`config.mk`:
```
export PLATFORM = ihp-sg13g2
export DESIGN_NAME = pwm_update_scheduler_flat
export DESIGN_NICKNAME = d
export VERILOG_FILES = /design/src/rtl/pwm_update_scheduler_pkg.sv /design/src/rtl/pwm_update_scheduler_if.sv /design/src/rtl/pwm_update_scheduler_arb.sv /design/src/rtl/pwm_update_scheduler.sv /design/src/flat_wrapper.sv
export SDC_FILE = /design/constraint.sdc
export NUM_CORES = 1
export LEC_CHECK = 0
export BUFFER_PORTS_ARGS = -buffer_cell sg13g2_buf_2
export CAP_MARGIN = 10
export CORE_MARGIN = 30
export CORE_UTILIZATION = 50
export DETAILED_ROUTE_END_ITERATION = 10
export PLACE_DENSITY = 0.79
export SLEW_MARGIN = 30
export SYNTH_ARGS = -nofsm -noshare
export SYNTH_HDL_FRONTEND = slang
export SYNTH_HIERARCHICAL = 1
export SYNTH_SLANG_ARGS = --single-unit
```
`constraint.sdc`:
```
create_clock -name fpga_clock -period 2.6 [get_ports fpga_clock]
set_input_delay 0.13 -clock fpga_clock [delete_from_list [all_inputs] [get_ports fpga_clock]]
set_output_delay 0.13 -clock fpga_clock [all_outputs]
set_load 0.005 [all_outputs]
```
`src/rtl/pwm_update_scheduler_pkg.sv`:
```
// Shared types and constants for the PWM update scheduler.
package pwm_sched_pkg;

  localparam int DEF_NUM_CH = 12;

  // Channel group base indices within the generator bank
  localparam int SR_BASE    = 0;
  localparam int SD_BASE    = 4;
  localparam int SERVO_BASE = 8;

  typedef enum logic [1:0] {
    S_IDLE = 2'd0,
    S_LOAD = 2'd1,
    S_WAIT = 2'd2,
    S_ACK  = 2'd3
  } sched_state_t;

endpackage

```
`src/rtl/pwm_update_scheduler_if.sv`:
```
// Decoder-side and generator-side signals of the PWM update scheduler.
interface pwm_sched_if
  import pwm_sched_pkg::*;
#(
  parameter int NUM_CH = DEF_NUM_CH
);
  logic [NUM_CH-1:0]   pwm_update;
  logic [8*NUM_CH-1:0] pwm_target_flat;
  logic [NUM_CH-1:0]   pwm_done;
  logic                ch_load;
  logic [3:0]          ch_sel;
  logic [7:0]          ch_target;
  logic [NUM_CH-1:0]   ch_done;
  logic                busy;
  logic                timeout_err;
  logic [3:0]          err_ch;

  modport master (
    input  pwm_update, pwm_target_flat, ch_done,
    output pwm_done, ch_load, ch_sel, ch_target, busy, timeout_err, err_ch
  );

  modport slave (
    output pwm_update, pwm_target_flat, ch_done,
    input  pwm_done, ch_load, ch_sel, ch_target, busy, timeout_err, err_ch
  );
endinterface

```
`src/rtl/pwm_update_scheduler_arb.sv`:
```
// Combinational rotating-priority picker: first requester after 'last', wrapping.
module rr_arbiter
  import pwm_sched_pkg::*;
#(
  parameter int NUM_CH = DEF_NUM_CH
) (
  input  logic [NUM_CH-1:0] req,
  input  logic [3:0]        last,
  output logic [3:0]        gnt_idx,
  output logic              gnt_valid
);
  localparam int IW = $clog2(NUM_CH);

  int            cand;
  logic [IW-1:0] cand_i;

  always_comb begin
    gnt_idx   = '0;
    gnt_valid = 1'b0;
    cand      = 0;
    cand_i    = '0;
    for (int k = 1; k <= NUM_CH; k++) begin
      cand   = (int'(last) + k) % NUM_CH;
      cand_i = IW'(cand);
      if (!gnt_valid && req[cand_i]) begin
        gnt_valid = 1'b1;
        gnt_idx   = 4'(cand);
      end
    end
  end

endmodule

```
`src/rtl/pwm_update_scheduler.sv`:
```
// Services pending PWM channel updates one at a time, round-robin, with a
// per-channel timeout so a dead generator cannot stall the others.
//
// state  | meaning
// IDLE   | waiting for an eligible channel; grant and capture target
// LOAD   | one-cycle load strobe to the generator bank, clear timer
// WAIT   | wait for ch_done of the granted channel or timeout
// ACK    | one-cycle pwm_done to the decoder, mark channel serviced
module pwm_update_scheduler
  import pwm_sched_pkg::*;
#(
  parameter int NUM_CH         = DEF_NUM_CH,
  parameter int TIMEOUT_CYCLES = 1024
) (
  input logic         fpga_clock,
  input logic         reset,
  pwm_sched_if.master bus
);
  localparam int               CNT_W    = $clog2(TIMEOUT_CYCLES);
  localparam logic [CNT_W-1:0] CNT_LAST = CNT_W'(TIMEOUT_CYCLES - 1);
  localparam logic [3:0]       LAST_RST = 4'(NUM_CH - 1);

  sched_state_t      state, state_nxt;
  logic [3:0]        grant, last_grant, arb_idx, err_ch_q;
  logic              arb_valid, timeout_q;
  logic [NUM_CH-1:0] serviced, eligible, set_mask;
  logic [CNT_W-1:0]  cnt;
  logic [7:0]        target_q;
  logic [7:0]        target_arr [NUM_CH];
  logic              do_grant, do_timeout, cnt_clr, cnt_inc, ack;

  for (genvar i = 0; i < NUM_CH; i++) begin : g_tgt
    assign target_arr[i] = bus.pwm_target_flat[8*i +: 8];
  end

  // A channel stays blocked after its ack until the decoder drops the request
  assign eligible = bus.pwm_update & ~serviced;

  rr_arbiter #(.NUM_CH(NUM_CH)) u_arb (
    .req       (eligible),
    .last      (last_grant),
    .gnt_idx   (arb_idx),
    .gnt_valid (arb_valid)
  );

  always_ff @(posedge fpga_clock) begin
    if (reset) state <= S_IDLE;
    else       state <= state_nxt;
  end

  always_comb begin
    state_nxt    = state;
    do_grant     = 1'b0;
    do_timeout   = 1'b0;
    cnt_clr      = 1'b0;
    cnt_inc      = 1'b0;
    ack          = 1'b0;
    bus.ch_load  = 1'b0;
    bus.pwm_done = '0;
    case (state)
      S_IDLE: begin
        if (arb_valid) begin
          do_grant  = 1'b1;
          state_nxt = S_LOAD;
        end
      end
      S_LOAD: begin
        bus.ch_load = 1'b1;
        cnt_clr     = 1'b1;
        state_nxt   = S_WAIT;
      end
      S_WAIT: begin
        if (bus.ch_done[grant]) begin
          state_nxt = S_ACK;
        end else if (cnt == CNT_LAST) begin
          do_timeout = 1'b1;
          state_nxt  = S_ACK;
        end else begin
          cnt_inc = 1'b1;
        end
      end
      S_ACK: begin
        ack                 = 1'b1;
        bus.pwm_done[grant] = 1'b1;
        state_nxt           = S_IDLE;
      end
      default: state_nxt = S_IDLE;
    endcase
  end

  always_comb begin
    set_mask = '0;
    if (ack) set_mask[grant] = 1'b1;
  end

  always_ff @(posedge fpga_clock) begin
    if (reset) begin
      grant      <= '0;
      last_grant <= LAST_RST;
      target_q   <= '0;
      cnt        <= '0;
      err_ch_q   <= '0;
      timeout_q  <= 1'b0;
      serviced   <= '0;
    end else begin
      timeout_q <= do_timeout;
      // Dropped request clears the mask even in the ack cycle
      serviced  <= (serviced | set_mask) & bus.pwm_update;
      if (do_grant) begin
        grant      <= arb_idx;
        last_grant <= arb_idx;
        target_q   <= target_arr[arb_idx];
      end
      if (cnt_clr)      cnt <= '0;
      else if (cnt_inc) cnt <= cnt + 1'b1;
      if (do_timeout) err_ch_q <= grant;
    end
  end

  assign bus.ch_sel      = grant;
  assign bus.ch_target   = target_q;
  assign bus.busy        = (state != S_IDLE);
  assign bus.timeout_err = timeout_q;
  assign bus.err_ch      = err_ch_q;

endmodule
```
`src/flat_wrapper.sv`:
```
// flat-port wrapper written by rule: the top's interface ports become plain ports
module pwm_update_scheduler_flat import pwm_sched_pkg::*;
#(
  parameter int NUM_CH         = DEF_NUM_CH,
  parameter int TIMEOUT_CYCLES = 1024
)
  (fpga_clock, reset, bus_pwm_update, bus_pwm_target_flat, bus_ch_done, bus_pwm_done, bus_ch_load, bus_ch_sel, bus_ch_target, bus_busy, bus_timeout_err, bus_err_ch);
  pwm_sched_if #(.NUM_CH(NUM_CH)) bus_i ();
  input logic fpga_clock;
  input logic reset;
  input wire logic [$bits(bus_i.pwm_update)-1:0] bus_pwm_update;
  input wire logic [$bits(bus_i.pwm_target_flat)-1:0] bus_pwm_target_flat;
  input wire logic [$bits(bus_i.ch_done)-1:0] bus_ch_done;
  output wire logic [$bits(bus_i.pwm_done)-1:0] bus_pwm_done;
  output wire logic [$bits(bus_i.ch_load)-1:0] bus_ch_load;
  output wire logic [$bits(bus_i.ch_sel)-1:0] bus_ch_sel;
  output wire logic [$bits(bus_i.ch_target)-1:0] bus_ch_target;
  output wire logic [$bits(bus_i.busy)-1:0] bus_busy;
  output wire logic [$bits(bus_i.timeout_err)-1:0] bus_timeout_err;
  output wire logic [$bits(bus_i.err_ch)-1:0] bus_err_ch;
  assign bus_i.pwm_update = bus_pwm_update;
  assign bus_i.pwm_target_flat = bus_pwm_target_flat;
  assign bus_i.ch_done = bus_ch_done;
  assign bus_pwm_done = bus_i.pwm_done;
  assign bus_ch_load = bus_i.ch_load;
  assign bus_ch_sel = bus_i.ch_sel;
  assign bus_ch_target = bus_i.ch_target;
  assign bus_busy = bus_i.busy;
  assign bus_timeout_err = bus_i.timeout_err;
  assign bus_err_ch = bus_i.err_ch;
  pwm_update_scheduler #(.NUM_CH(NUM_CH), .TIMEOUT_CYCLES(TIMEOUT_CYCLES)) u_core (.fpga_clock(fpga_clock), .reset(reset), .bus(bus_i));
endmodule
```
==> results.cfg, run 1 <==
[clock_network]
cts_hold_buffers = 0
clock_path_buffers = 2
cts-htree-levels = 3
numCtsBuffers = 9
clock-sinks = 44
root_buffer = buf_4
clk_pin_slew_worst_paths_ns = 0.05
cts_tree = done
clk_latency_ns = 0.23

[routing]
drt.antenna.violating_nets = 0
drc = 0
num_vias = 5477
drtPass1Iterations = 4
drt-initial-drc-count = 416
avgViaCountPerCell = 6.42
wl_per_cell_um = 30.6
wl_mm = 26.1

[pwr]
cellPowerDensity_nw_per_um2 = 544
p_leak_uw = 0.422
total_power_uw = 6100
ir_drop_v = 0.00712

[timing]
timing.final.crit_share_pct = 98.6
hold_ws_ns = 0.0645
hold_violations = 0
maxSlewHeadroom_pct = 81.6
post-route-min-period_ns = 2.56
fmax_mhz = 390
slew_viol_final = 0
drv_fanout = 0
finalSetupViolCount = 0
worstMarginPinSlew_ns = 0.461
skew_ns = 0.00564

[yosys]
ys_ff_latch = 44
synth_cell_types = 39
synth_ff_type = dfrbpq_1
syn_avg_cell_area_um2 = 15.6
synthCells = 552
syn_area_um2 = 8600
synth.yosys.warnings = 5
yosysSeqAreaShare_pct = 25.1

[outcome]
status = finished, final reports clean

[setup_path]
critPathMaxFanout = 8
critPathLaunchType = flop
end_kind = flop
cp.arrival_ns = 2.67
r2r_start = u_core/last_grant[3]
r2r_cells = 17
required_ns = 2.71
regToRegSetupSlack_ns = 0.04
r2r_end = u_core/bus.ch_target[3]
criticalPathCategory = flop to flop

[die]
taps = 0
rows = 34
die_h_um = 191
core_um2 = 16800
io_pins = 153
initial_core_util_pct = 51.2
dieArea_um2 = 36500
die_w_um = 191

[hold_path]
hold_class = input port to flop
hold_path_end = u_core/serviced[6]
min_path_cells = 3
hold_start = bus_pwm_update[6]

[global_routing]
gr-total-overflow = 0
grt_start_max_net_pins = 9
grt_usage_pct = 8.93
antenna_found_initial = 0
first_global_vias = 5183
grt_pass1_wl_mm = 37.3

[placement]
dpl_cell_area_um2 = 10600
port_buffers = 152
routabilityCongestion = 0.616
dpl.hpwl_mm = 21.6

[cells_and_area]
diodes = 0
final_core_util_pct = 66.8
fin_area_um2 = 11200
area_growth_pct = 30.3
drive_gt1_share_pct = 28.5
final_nets = 973

[flow_run]
cap_violations = 0
-- cell usage in the layout, fill, tap and decap left out, drive strengths merged --
cell type    n
o21ai       16
a221oi      18
nor3        40
nor2        69
dfrbpq      44
nor2b       24
nand2b      16
nand3b       9
and2        30
nand4       11
or2          6
and3         1
tiehi       44
xor2         1
nor4        12
a21o         7
mux2        46
a21oi       25
inv         33
mux4        39
or4          2
nand3       12
nand2       36
a22oi        8
and4         3
buf        295
or3          5
xnor2        1
-- per-stage QoR --
| stage | setup TNS [ns] | setup slack, ns | cells |
|---|---|---|---|
| final | 0 | 0.0369 | 853 |
| after global routing | -0.321 | -0.104 | 853 |
| after CTS | 0 | 0.00947 | 817 |
| after detailed placement | -0.0869 | -0.0353 | 804 |
| after global placement | 0 | 0.0766 | 804 |
| after floorplan | 0 | 0.0741 | 595 |
-- worst max-delay path: stages (launching register included) --
cell and delay (ns):
dfrbpq_2 0.24, buf_1 0.11, nand2b_1 0.17, o21ai_1 0.20
and3_1 0.17, nor4_2 0.05, buf_8 0.10, nor3_2 0.13
buf_8 0.12, nand4_1 0.15, buf_1 0.12, a21o_1 0.13
a22oi_1 0.12, buf_8 0.11, buf_8 0.08, mux2_1 0.17
a221oi_1 0.19, nor3_2 0.06
-- Yosys cell counts, types with 2 or more instances --
cell | instances | area share [%]
nor2_1 | 69 | 5.8
nor3_2 | 4 | 0.76
nor3_1 | 36 | 3.8
mux4_1 | 39 | 17
nand3b_1 | 9 | 1.3
nand2b_1 | 16 | 1.7
inv_1 | 28 | 1.8
dfrbpq_1 | 44 | 25
nand4_1 | 11 | 1.4
buf_4 | 9 | 1.5
and2_1 | 30 | 3.2
nor2b_2 | 2 | 0.30
nor2b_1 | 22 | 2.3
a221oi_1 | 18 | 3.0
nand2_1 | 35 | 3.0
or3_1 | 5 | 0.74
nor4_1 | 6 | 0.76
o21ai_1 | 16 | 1.7
buf_2 | 7 | 0.74
a21oi_1 | 25 | 2.6
nor4_2 | 6 | 1.5
a22oi_1 | 8 | 1.0
mux2_1 | 45 | 9.5
a21o_1 | 7 | 1.0
or2_1 | 6 | 0.63
buf_8 | 5 | 1.4
and4_1 | 2 | 0.34
or4_1 | 2 | 0.34
buf_1 | 17 | 1.4
nand3_1 | 12 | 1.3
buf_16 | 3 | 1.6
-- state kept, by name (all words and copies together) (netlist names) --
register	flops
u_core/bus.ch_sel	4
u_core/bus.ch_target	8
u_core/bus.err_ch	4
u_core/bus.timeout_err	1
u_core/cnt	10
u_core/last_grant	3
u_core/serviced	12
u_core/state	2
-- per-layer routing --
layer,track usage (%),routed length [um],part of all wire (%)
Metal4,0.0367,1510,5.8
Metal3,11.7,9540,37
Metal5,0,8,0.031
Metal2,25.5,15100,58
-- how the worst max path moves through the flow --
| stage | from | end | depth (start not counted) |
|---|---|---|---|
| 2_1_floorplan | u_core/last_grant[1] | u_core/bus.ch_target[6] | 17 |
| 5_1_grt | u_core/serviced[11] | u_core/bus.ch_target[3] | 16 |
| 3_5_place_dp | bus_pwm_update[8] | u_core/bus.ch_target[3] | 17 |
| 3_3_place_gp | bus_pwm_update[10] | u_core/bus.ch_target[3] | 18 |
| 6_report | u_core/last_grant[3] | u_core/bus.ch_target[3] | 17 |
| 4_1_cts | u_core/last_grant[0] | u_core/bus.ch_target[0] | 16 |
-- power breakdown --
group | switching, uW | internal (uW)
Sequential | 64.9 | 1050
Combinational | 2050 | 2640
Clock | 169 | 132
-- layout make-up --
class / count / area (um^2)
clock inverter: 4 / 21.8
timing repair buffer: 286 / 2630
sequential: 44 / 2160
clock buffer: 9 / 131
multi-input combinational: 437 / 5780
fill: 840 / 5570
tie: 44 / 319
inverter: 29 / 160
-- cell families (layout without fill, tap and decap cells) --
logic type | Yosys count | after routing | synth area share [%]
AOI/OAI and AO/OA | 74 | 74 | 9.41
buffers and inverters | 70 | 328 | 8.50
other | 1 | 44 | 0.0844
and+or+nand+nor | 276 | 276 | 29.6
DFF | 44 | 44 | 25.1
muxes | 85 | 85 | 27.0
xor gates and xnor gates | 2 | 2 | 0.338
-- what timing repair did --
item	4_1_cts	5_1_grt
endpoints found under the setup margin	1	8
pin swaps	0	22
gates resized for setup	2	48
setup buffers	0	36
Power figures use the tool's default switching activity.
==> inputs of run 2 (changes only) <==
--- a/config.mk
+++ b/config.mk
@@ -10,6 +10,7 @@
 export CORE_MARGIN = 30
 export CORE_UTILIZATION = 50
 export DETAILED_ROUTE_END_ITERATION = 10
+export MAX_ROUTING_LAYER = Metal4
 export PLACE_DENSITY = 0.79
 export SLEW_MARGIN = 30
 export SYNTH_ARGS = -nofsm -noshare
==> run 2 against run 1 <==
  * Sequential power about the same
  * Largest cell class unchanged
  * Largest power group unchanged
  * Worst setup slack better by 0.0028 ns
  * Critical path depth down 2
  * Die area did not move
==> results.cfg, run 2 (synthesis results as in run 1) <==
[outcome]
status = finished, final reports clean

[setup_path]
critPathMaxFanout = 8
end_kind = flop
r2r_cells = 15
regToRegSetupSlack_ns = 0.04
worstSetupStartpoint = u_core/last_grant[3]
endpoint = u_core/bus.ch_target[3]
cp.arrival_ns = 2.67
r2r_start = u_core/last_grant[3]
r2r_end = u_core/bus.ch_target[3]
critPathLaunchType = flop
criticalPathCategory = flop to flop
required_ns = 2.71

[clock_network]
numCtsBuffers = 9
clk_pin_slew_worst_paths_ns = 0.05
root_buffer = buf_4
cts-htree-levels = 3
clock_path_buffers = 2
cts_tree = done
clock-sinks = 44
clk_latency_ns = 0.23

[routing]
num_vias = 5526
drt-initial-drc-count = 414
wl_per_cell_um = 30.7
drc = 0
avgViaCountPerCell = 6.48
drt.antenna.violating_nets = 0
wl_mm = 26.1
drtPass1Iterations = 4

[timing]
hold_violations = 0
maxSlewHeadroom_pct = 81.3
skew_ns = 0.00791
grt_setup_unrepaired = yes
post-route-min-period_ns = 2.56
timing.final.crit_share_pct = 98.5
slew_viol_final = 0
drv_fanout = 0
setup_tns_ns = 0
finalSetupViolCount = 0
worstMarginPinSlew_ns = 0.469
fmax_mhz = 391

[cells_and_area]
fin_area_um2 = 11200
final_nets = 973
drive_gt1_share_pct = 27.8
final_cell_mix = 174 x buf_2, 96 x buf_1, 60 x nor2_1
largest_register_ffs = 12
area_growth_pct = 30.2
diodes = 0
final_common_cell = buf_2
regMostFlops = u_core/serviced

[pwr]
p_leak_uw = 0.423
ir_drop_v = 0.0110
cellPowerDensity_nw_per_um2 = 546

[die]
initial_core_util_pct = 51.2
die_w_um = 191
rows = 34
io_pins = 153
taps = 0
core_um2 = 16800
dieArea_um2 = 36500
die_h_um = 191

[placement]
dpl.hpwl_mm = 21.6
dpl_cell_area_um2 = 10600
routabilityCongestion = 0.774
port_buffers = 152

[flow_run]
cap_violations = 0

[global_routing]
gr-total-overflow = 0
global_route.usage.metal4_pct = 0.0367
grt.busiest_layer = Metal2
grt_usage_pct = 12.4
grt_use_metal2_pct = 25.5
antenna_found_initial = 0
first_global_vias = 5198
use_metal3_pct = 11.7
grt_pass1_wl_mm = 37.4
grt_start_max_net_pins = 9

[hold_path]
hold_class = input port to flop
min_path_cells = 2
==> run 2: cell types whose count changed in the layout (fill, tap and decap cells not counted) <==
cell	delta
buf_1	+4
buf_2	-3
buf_4	-1
nand2_1	+1
nand2_2	-1
nor2_1	+1
nor2_2	-1
nor2b_1	+1
nor2b_2	-1
nor4_1	-1
nor4_2	+1
==> run 2: final cells by class <==
cell class              count  area, um^2
clock inverters             4        21.8
multi-input cells         437        5780
clock buffers               9         131
inverters                  29         160
flip-flops and latches     44        2160
repair buffers            286        2620
tie cells                  44         319
fillers                   834        5580
==> run 2: routing by layer <==
| layer | up-vias | wire (um) | part of all wire [%] |
|---|---|---|---|
| Metal4 | 0 | 1560 | 6.0 |
| Metal3 | 311 | 9630 | 37 |
| Metal1 | 2640 | - | - |
| Metal5 | - | 0 | 0 |
| Metal2 | 2575 | 15000 | 57 |
==> run 2: how the worst min path moves through the flow <==
stage / start / to / slack [ns]
floorplan: bus_pwm_update[10] / u_core/serviced[10] / 0.23
global placement: u_core/serviced[10] / u_core/serviced[10] / 0.27
detailed placement: u_core/serviced[8] / u_core/serviced[8] / 0.28
CTS: bus_pwm_update[3] / u_core/serviced[3] / 0.05
global route: bus_pwm_update[3] / u_core/serviced[3] / 0.05
finish: reset / u_core/state[1] / 0.07
==> run 2: what timing repair did <==
action / 4_1_cts / 5_1_grt
pin swaps: 0 / 19
setup endpoints to repair: 1 / 8
hold buffers: 0 / 0
gates cloned: 0 / 0
gates resized for setup: 2 / 42
setup buffers: 0 / 36
==> run 2: critical path, stage by stage, from the launching register on <==
cell	delay, ns
dfrbpq_2	0.23
buf_2	0.12
nor2b_2	0.13
mux2_1	0.15
and2_1	0.09
nor4_2	0.29
buf_2	0.17
nor2b_1	0.06
o21ai_1	0.11
nand4_1	0.13
or3_2	0.29
buf_16	0.12
mux4_1	0.17
mux2_1	0.13
a221oi_1	0.18
nor3_2	0.06
==> run 2: where the power goes <==
part | internal [uW] | total [uW] | switching, uW
Clock | 132 | 303 | 171
Combinational | 2650 | 4690 | 2050
Sequential | 1050 | 1120 | 65.5
Total | 3830 | 6110 | 2280
==> run 2: stage by stage <==
| step | total power (uW) | cells | hold slack (ns) | setup WS (ns) | utilization (%) |
|---|---|---|---|---|---|
| after floorplan | 4440 | 595 | 0.230 | 0.0741 | - |
| after global placement | 5340 | 804 | 0.274 | 0.0766 | 63.2 |
| after detailed placement | 5460 | 804 | 0.281 | -0.0353 | 63.2 |
| after CTS | 5760 | 817 | 0.0469 | 0.00947 | 64.2 |
| after global routing | 6390 | 853 | 0.0457 | -0.122 | 66.7 |
| final | 6110 | 853 | 0.0660 | 0.0397 | 66.7 |
==> inputs of run 3 (changes only) <==
--- a/config.mk
+++ b/config.mk
@@ -7,12 +7,14 @@
 export LEC_CHECK = 0
 export BUFFER_PORTS_ARGS = -buffer_cell sg13g2_buf_2
 export CAP_MARGIN = 10
+export CORE_ASPECT_RATIO = 2
 export CORE_MARGIN = 30
 export CORE_UTILIZATION = 50
 export DETAILED_ROUTE_END_ITERATION = 10
 export MAX_ROUTING_LAYER = Metal4
 export PLACE_DENSITY = 0.79
-export SLEW_MARGIN = 30
+export REMOVE_ABC_BUFFERS = 1
+export SLEW_MARGIN = 20
 export SYNTH_ARGS = -nofsm -noshare
 export SYNTH_HDL_FRONTEND = slang
 export SYNTH_HIERARCHICAL = 1
==> run 3 against run 2 <==
  * Utilization rose by 1.7 points
  * Final cell count up 0.47%
  * Global-route usage is 0.62 points higher
  * Sequential power about the same
  * Critical path depth up 1
  * Flip-flop and latch count did not move
  * Critical endpoint is now u_core/bus.ch_target[0]
  * Largest power group unchanged
==> results.cfg, run 3 (synthesis results as in run 1) <==
[cells_and_area]
largest_register_ffs = 12
drive_gt1_share_pct = 28.1
final_nets = 977
finalNonFillerCells = 857
final_cell_mix = 173 x buf_2, 93 x buf_1, 61 x nor2_1
regMostFlops = u_core/serviced
final_common_cell = buf_2
final_core_util_pct = 68.4
diodes = 0
fillers = 786
area_growth_pct = 33.0

[timing]
finalSetupViolCount = 0
fmax_mhz = 387
worstMarginPinSlew_ns = 0.608
grt_setup_unrepaired = yes
slew_viol_final = 0
hold_violations = 0
drv_fanout = 0
maxSlewHeadroom_pct = 75.8
finalWorstSetupSlack_ns = 0.0154
timing.final.crit_share_pct = 99.4
post-route-min-period_ns = 2.58
skew_ns = 0.00306

[placement]
routabilityCongestion = 0.826
port_buffers = 152
dpl.hpwl_mm = 23.3
place_ws_ns = -0.135
dpl.cell_count = 806

[die]
die_h_um = 245
core_um2 = 16700
taps = 0
die_w_um = 153
dieArea_um2 = 37500
io_pins = 153
rows = 48
initial_core_util_pct = 51.4

[global_routing]
gr-total-overflow = 0
grt_start_max_net_pins = 9
first_global_vias = 5176
grt_usage_pct = 13.0
grt_pass1_wl_mm = 39.0
antenna_found_initial = 0

[routing]
drc = 0
drt.antenna.violating_nets = 0
num_vias = 5805
drt-initial-drc-count = 570
wl_mm = 27.8
wl_per_cell_um = 32.5
drtPass1Iterations = 5
avgViaCountPerCell = 6.77

[clock_network]
cts_tree = done
cts_hold_buffers = 0
clk_pin_slew_worst_paths_ns = 0.03
clock-sinks = 44
cts-htree-levels = 3
clk_latency_ns = 0.17
root_buffer = buf_8
clock_path_buffers = 2
numCtsBuffers = 9

[setup_path]
critPathLaunchType = flop
criticalPathCategory = flop to flop
worstSetupStartpoint = u_core/last_grant[1]
required_ns = 2.65
critPathMaxFanout = 6
end_kind = flop
cp.arrival_ns = 2.64
r2r_start = u_core/last_grant[1]

[pwr]
ir_drop_v = 0.0100
p_leak_uw = 0.418
cellPowerDensity_nw_per_um2 = 575

[hold_path]
hold_start = bus_pwm_update[5]
hold_class = input port to flop

[outcome]
status = finished, final reports clean

[flow_run]
cap_violations = 0
-- run 3: cell types whose count changed in the layout (fill, tap and decap cells not counted), sizes merged --
cell,change
buf,+4
-- run 3: final cells by class --
| class | count | area (um^2) | share of cell area (%) |
|---|---|---|---|
| Inverter | 29 | 160 | 1.40 |
| Multi-Input combinational cell | 437 | 5760 | 50.4 |
| Timing Repair Buffer | 290 | 2800 | 24.5 |
| Clock inverter | 4 | 21.8 | 0.190 |
| Tie cell | 44 | 319 | 2.79 |
| Clock buffer | 9 | 212 | 1.86 |
| Sequential cell | 44 | 2160 | 18.9 |
-- run 3: repair_timing --
action / CTS / global route
pin swaps: 8 / 31
resized for setup: 10 / 33
setup endpoints to repair: 8 / 8
setup buffers: 10 / 29
-- run 3: worst paths after layout --
check / endpoint / slack, ns / cells after the start
worst max-delay path: u_core/bus.ch_target[0] / 0.02 / 16
worst min-delay path: u_core/serviced[5] / 0.13 / 3
worst max register to register: u_core/bus.ch_target[0] / 0.02 / 16
worst min register to register: u_core/serviced[10] / 0.30 / 2
-- run 3: through the flow --
stage                     total power [uW]  area [um^2]  TNS [ns]  hold WS, ns
after floorplan                       4290         8340     -7.96        0.183
after global placement                5580        10700   -0.0666        0.273
after detailed placement              5700        10700    -0.783        0.282
after CTS                             6200        11000         0        0.119
after global routing                  6850        11400    -0.577        0.117
final                                 6570        11400         0        0.133
-- run 3: worst max-delay path, cell delays in order (launching register included) --
cell and delay [ns]:
dfrbpq_2 0.20, buf_8 0.09, mux4_1 0.25, a22oi_1 0.10
nand3_1 0.19, a21o_1 0.20, buf_1 0.11, nor4_2 0.16
buf_2 0.15, a221oi_1 0.09, a21o_1 0.13, a22oi_1 0.16
buf_8 0.14, buf_1 0.09, mux2_1 0.17, a221oi_1 0.17
nor3_1 0.07
-- run 3: where the power goes --
part / switching (uW) / internal (uW)
sequential: 64.3 / 1050
clock: 181 / 259
combinational: 2160 / 2860
total: 2400 / 4170
-- run 3: per-layer routing --
layer | vias up | wire length [um] | global-route usage (%)
Metal5 | - | 0 | -
Metal2 | 2685 | 13800 | 25.7
Metal3 | 468 | 10300 | 11.8
Metal4 | 0 | 3780 | 1.78
Metal1 | 2652 | - | -
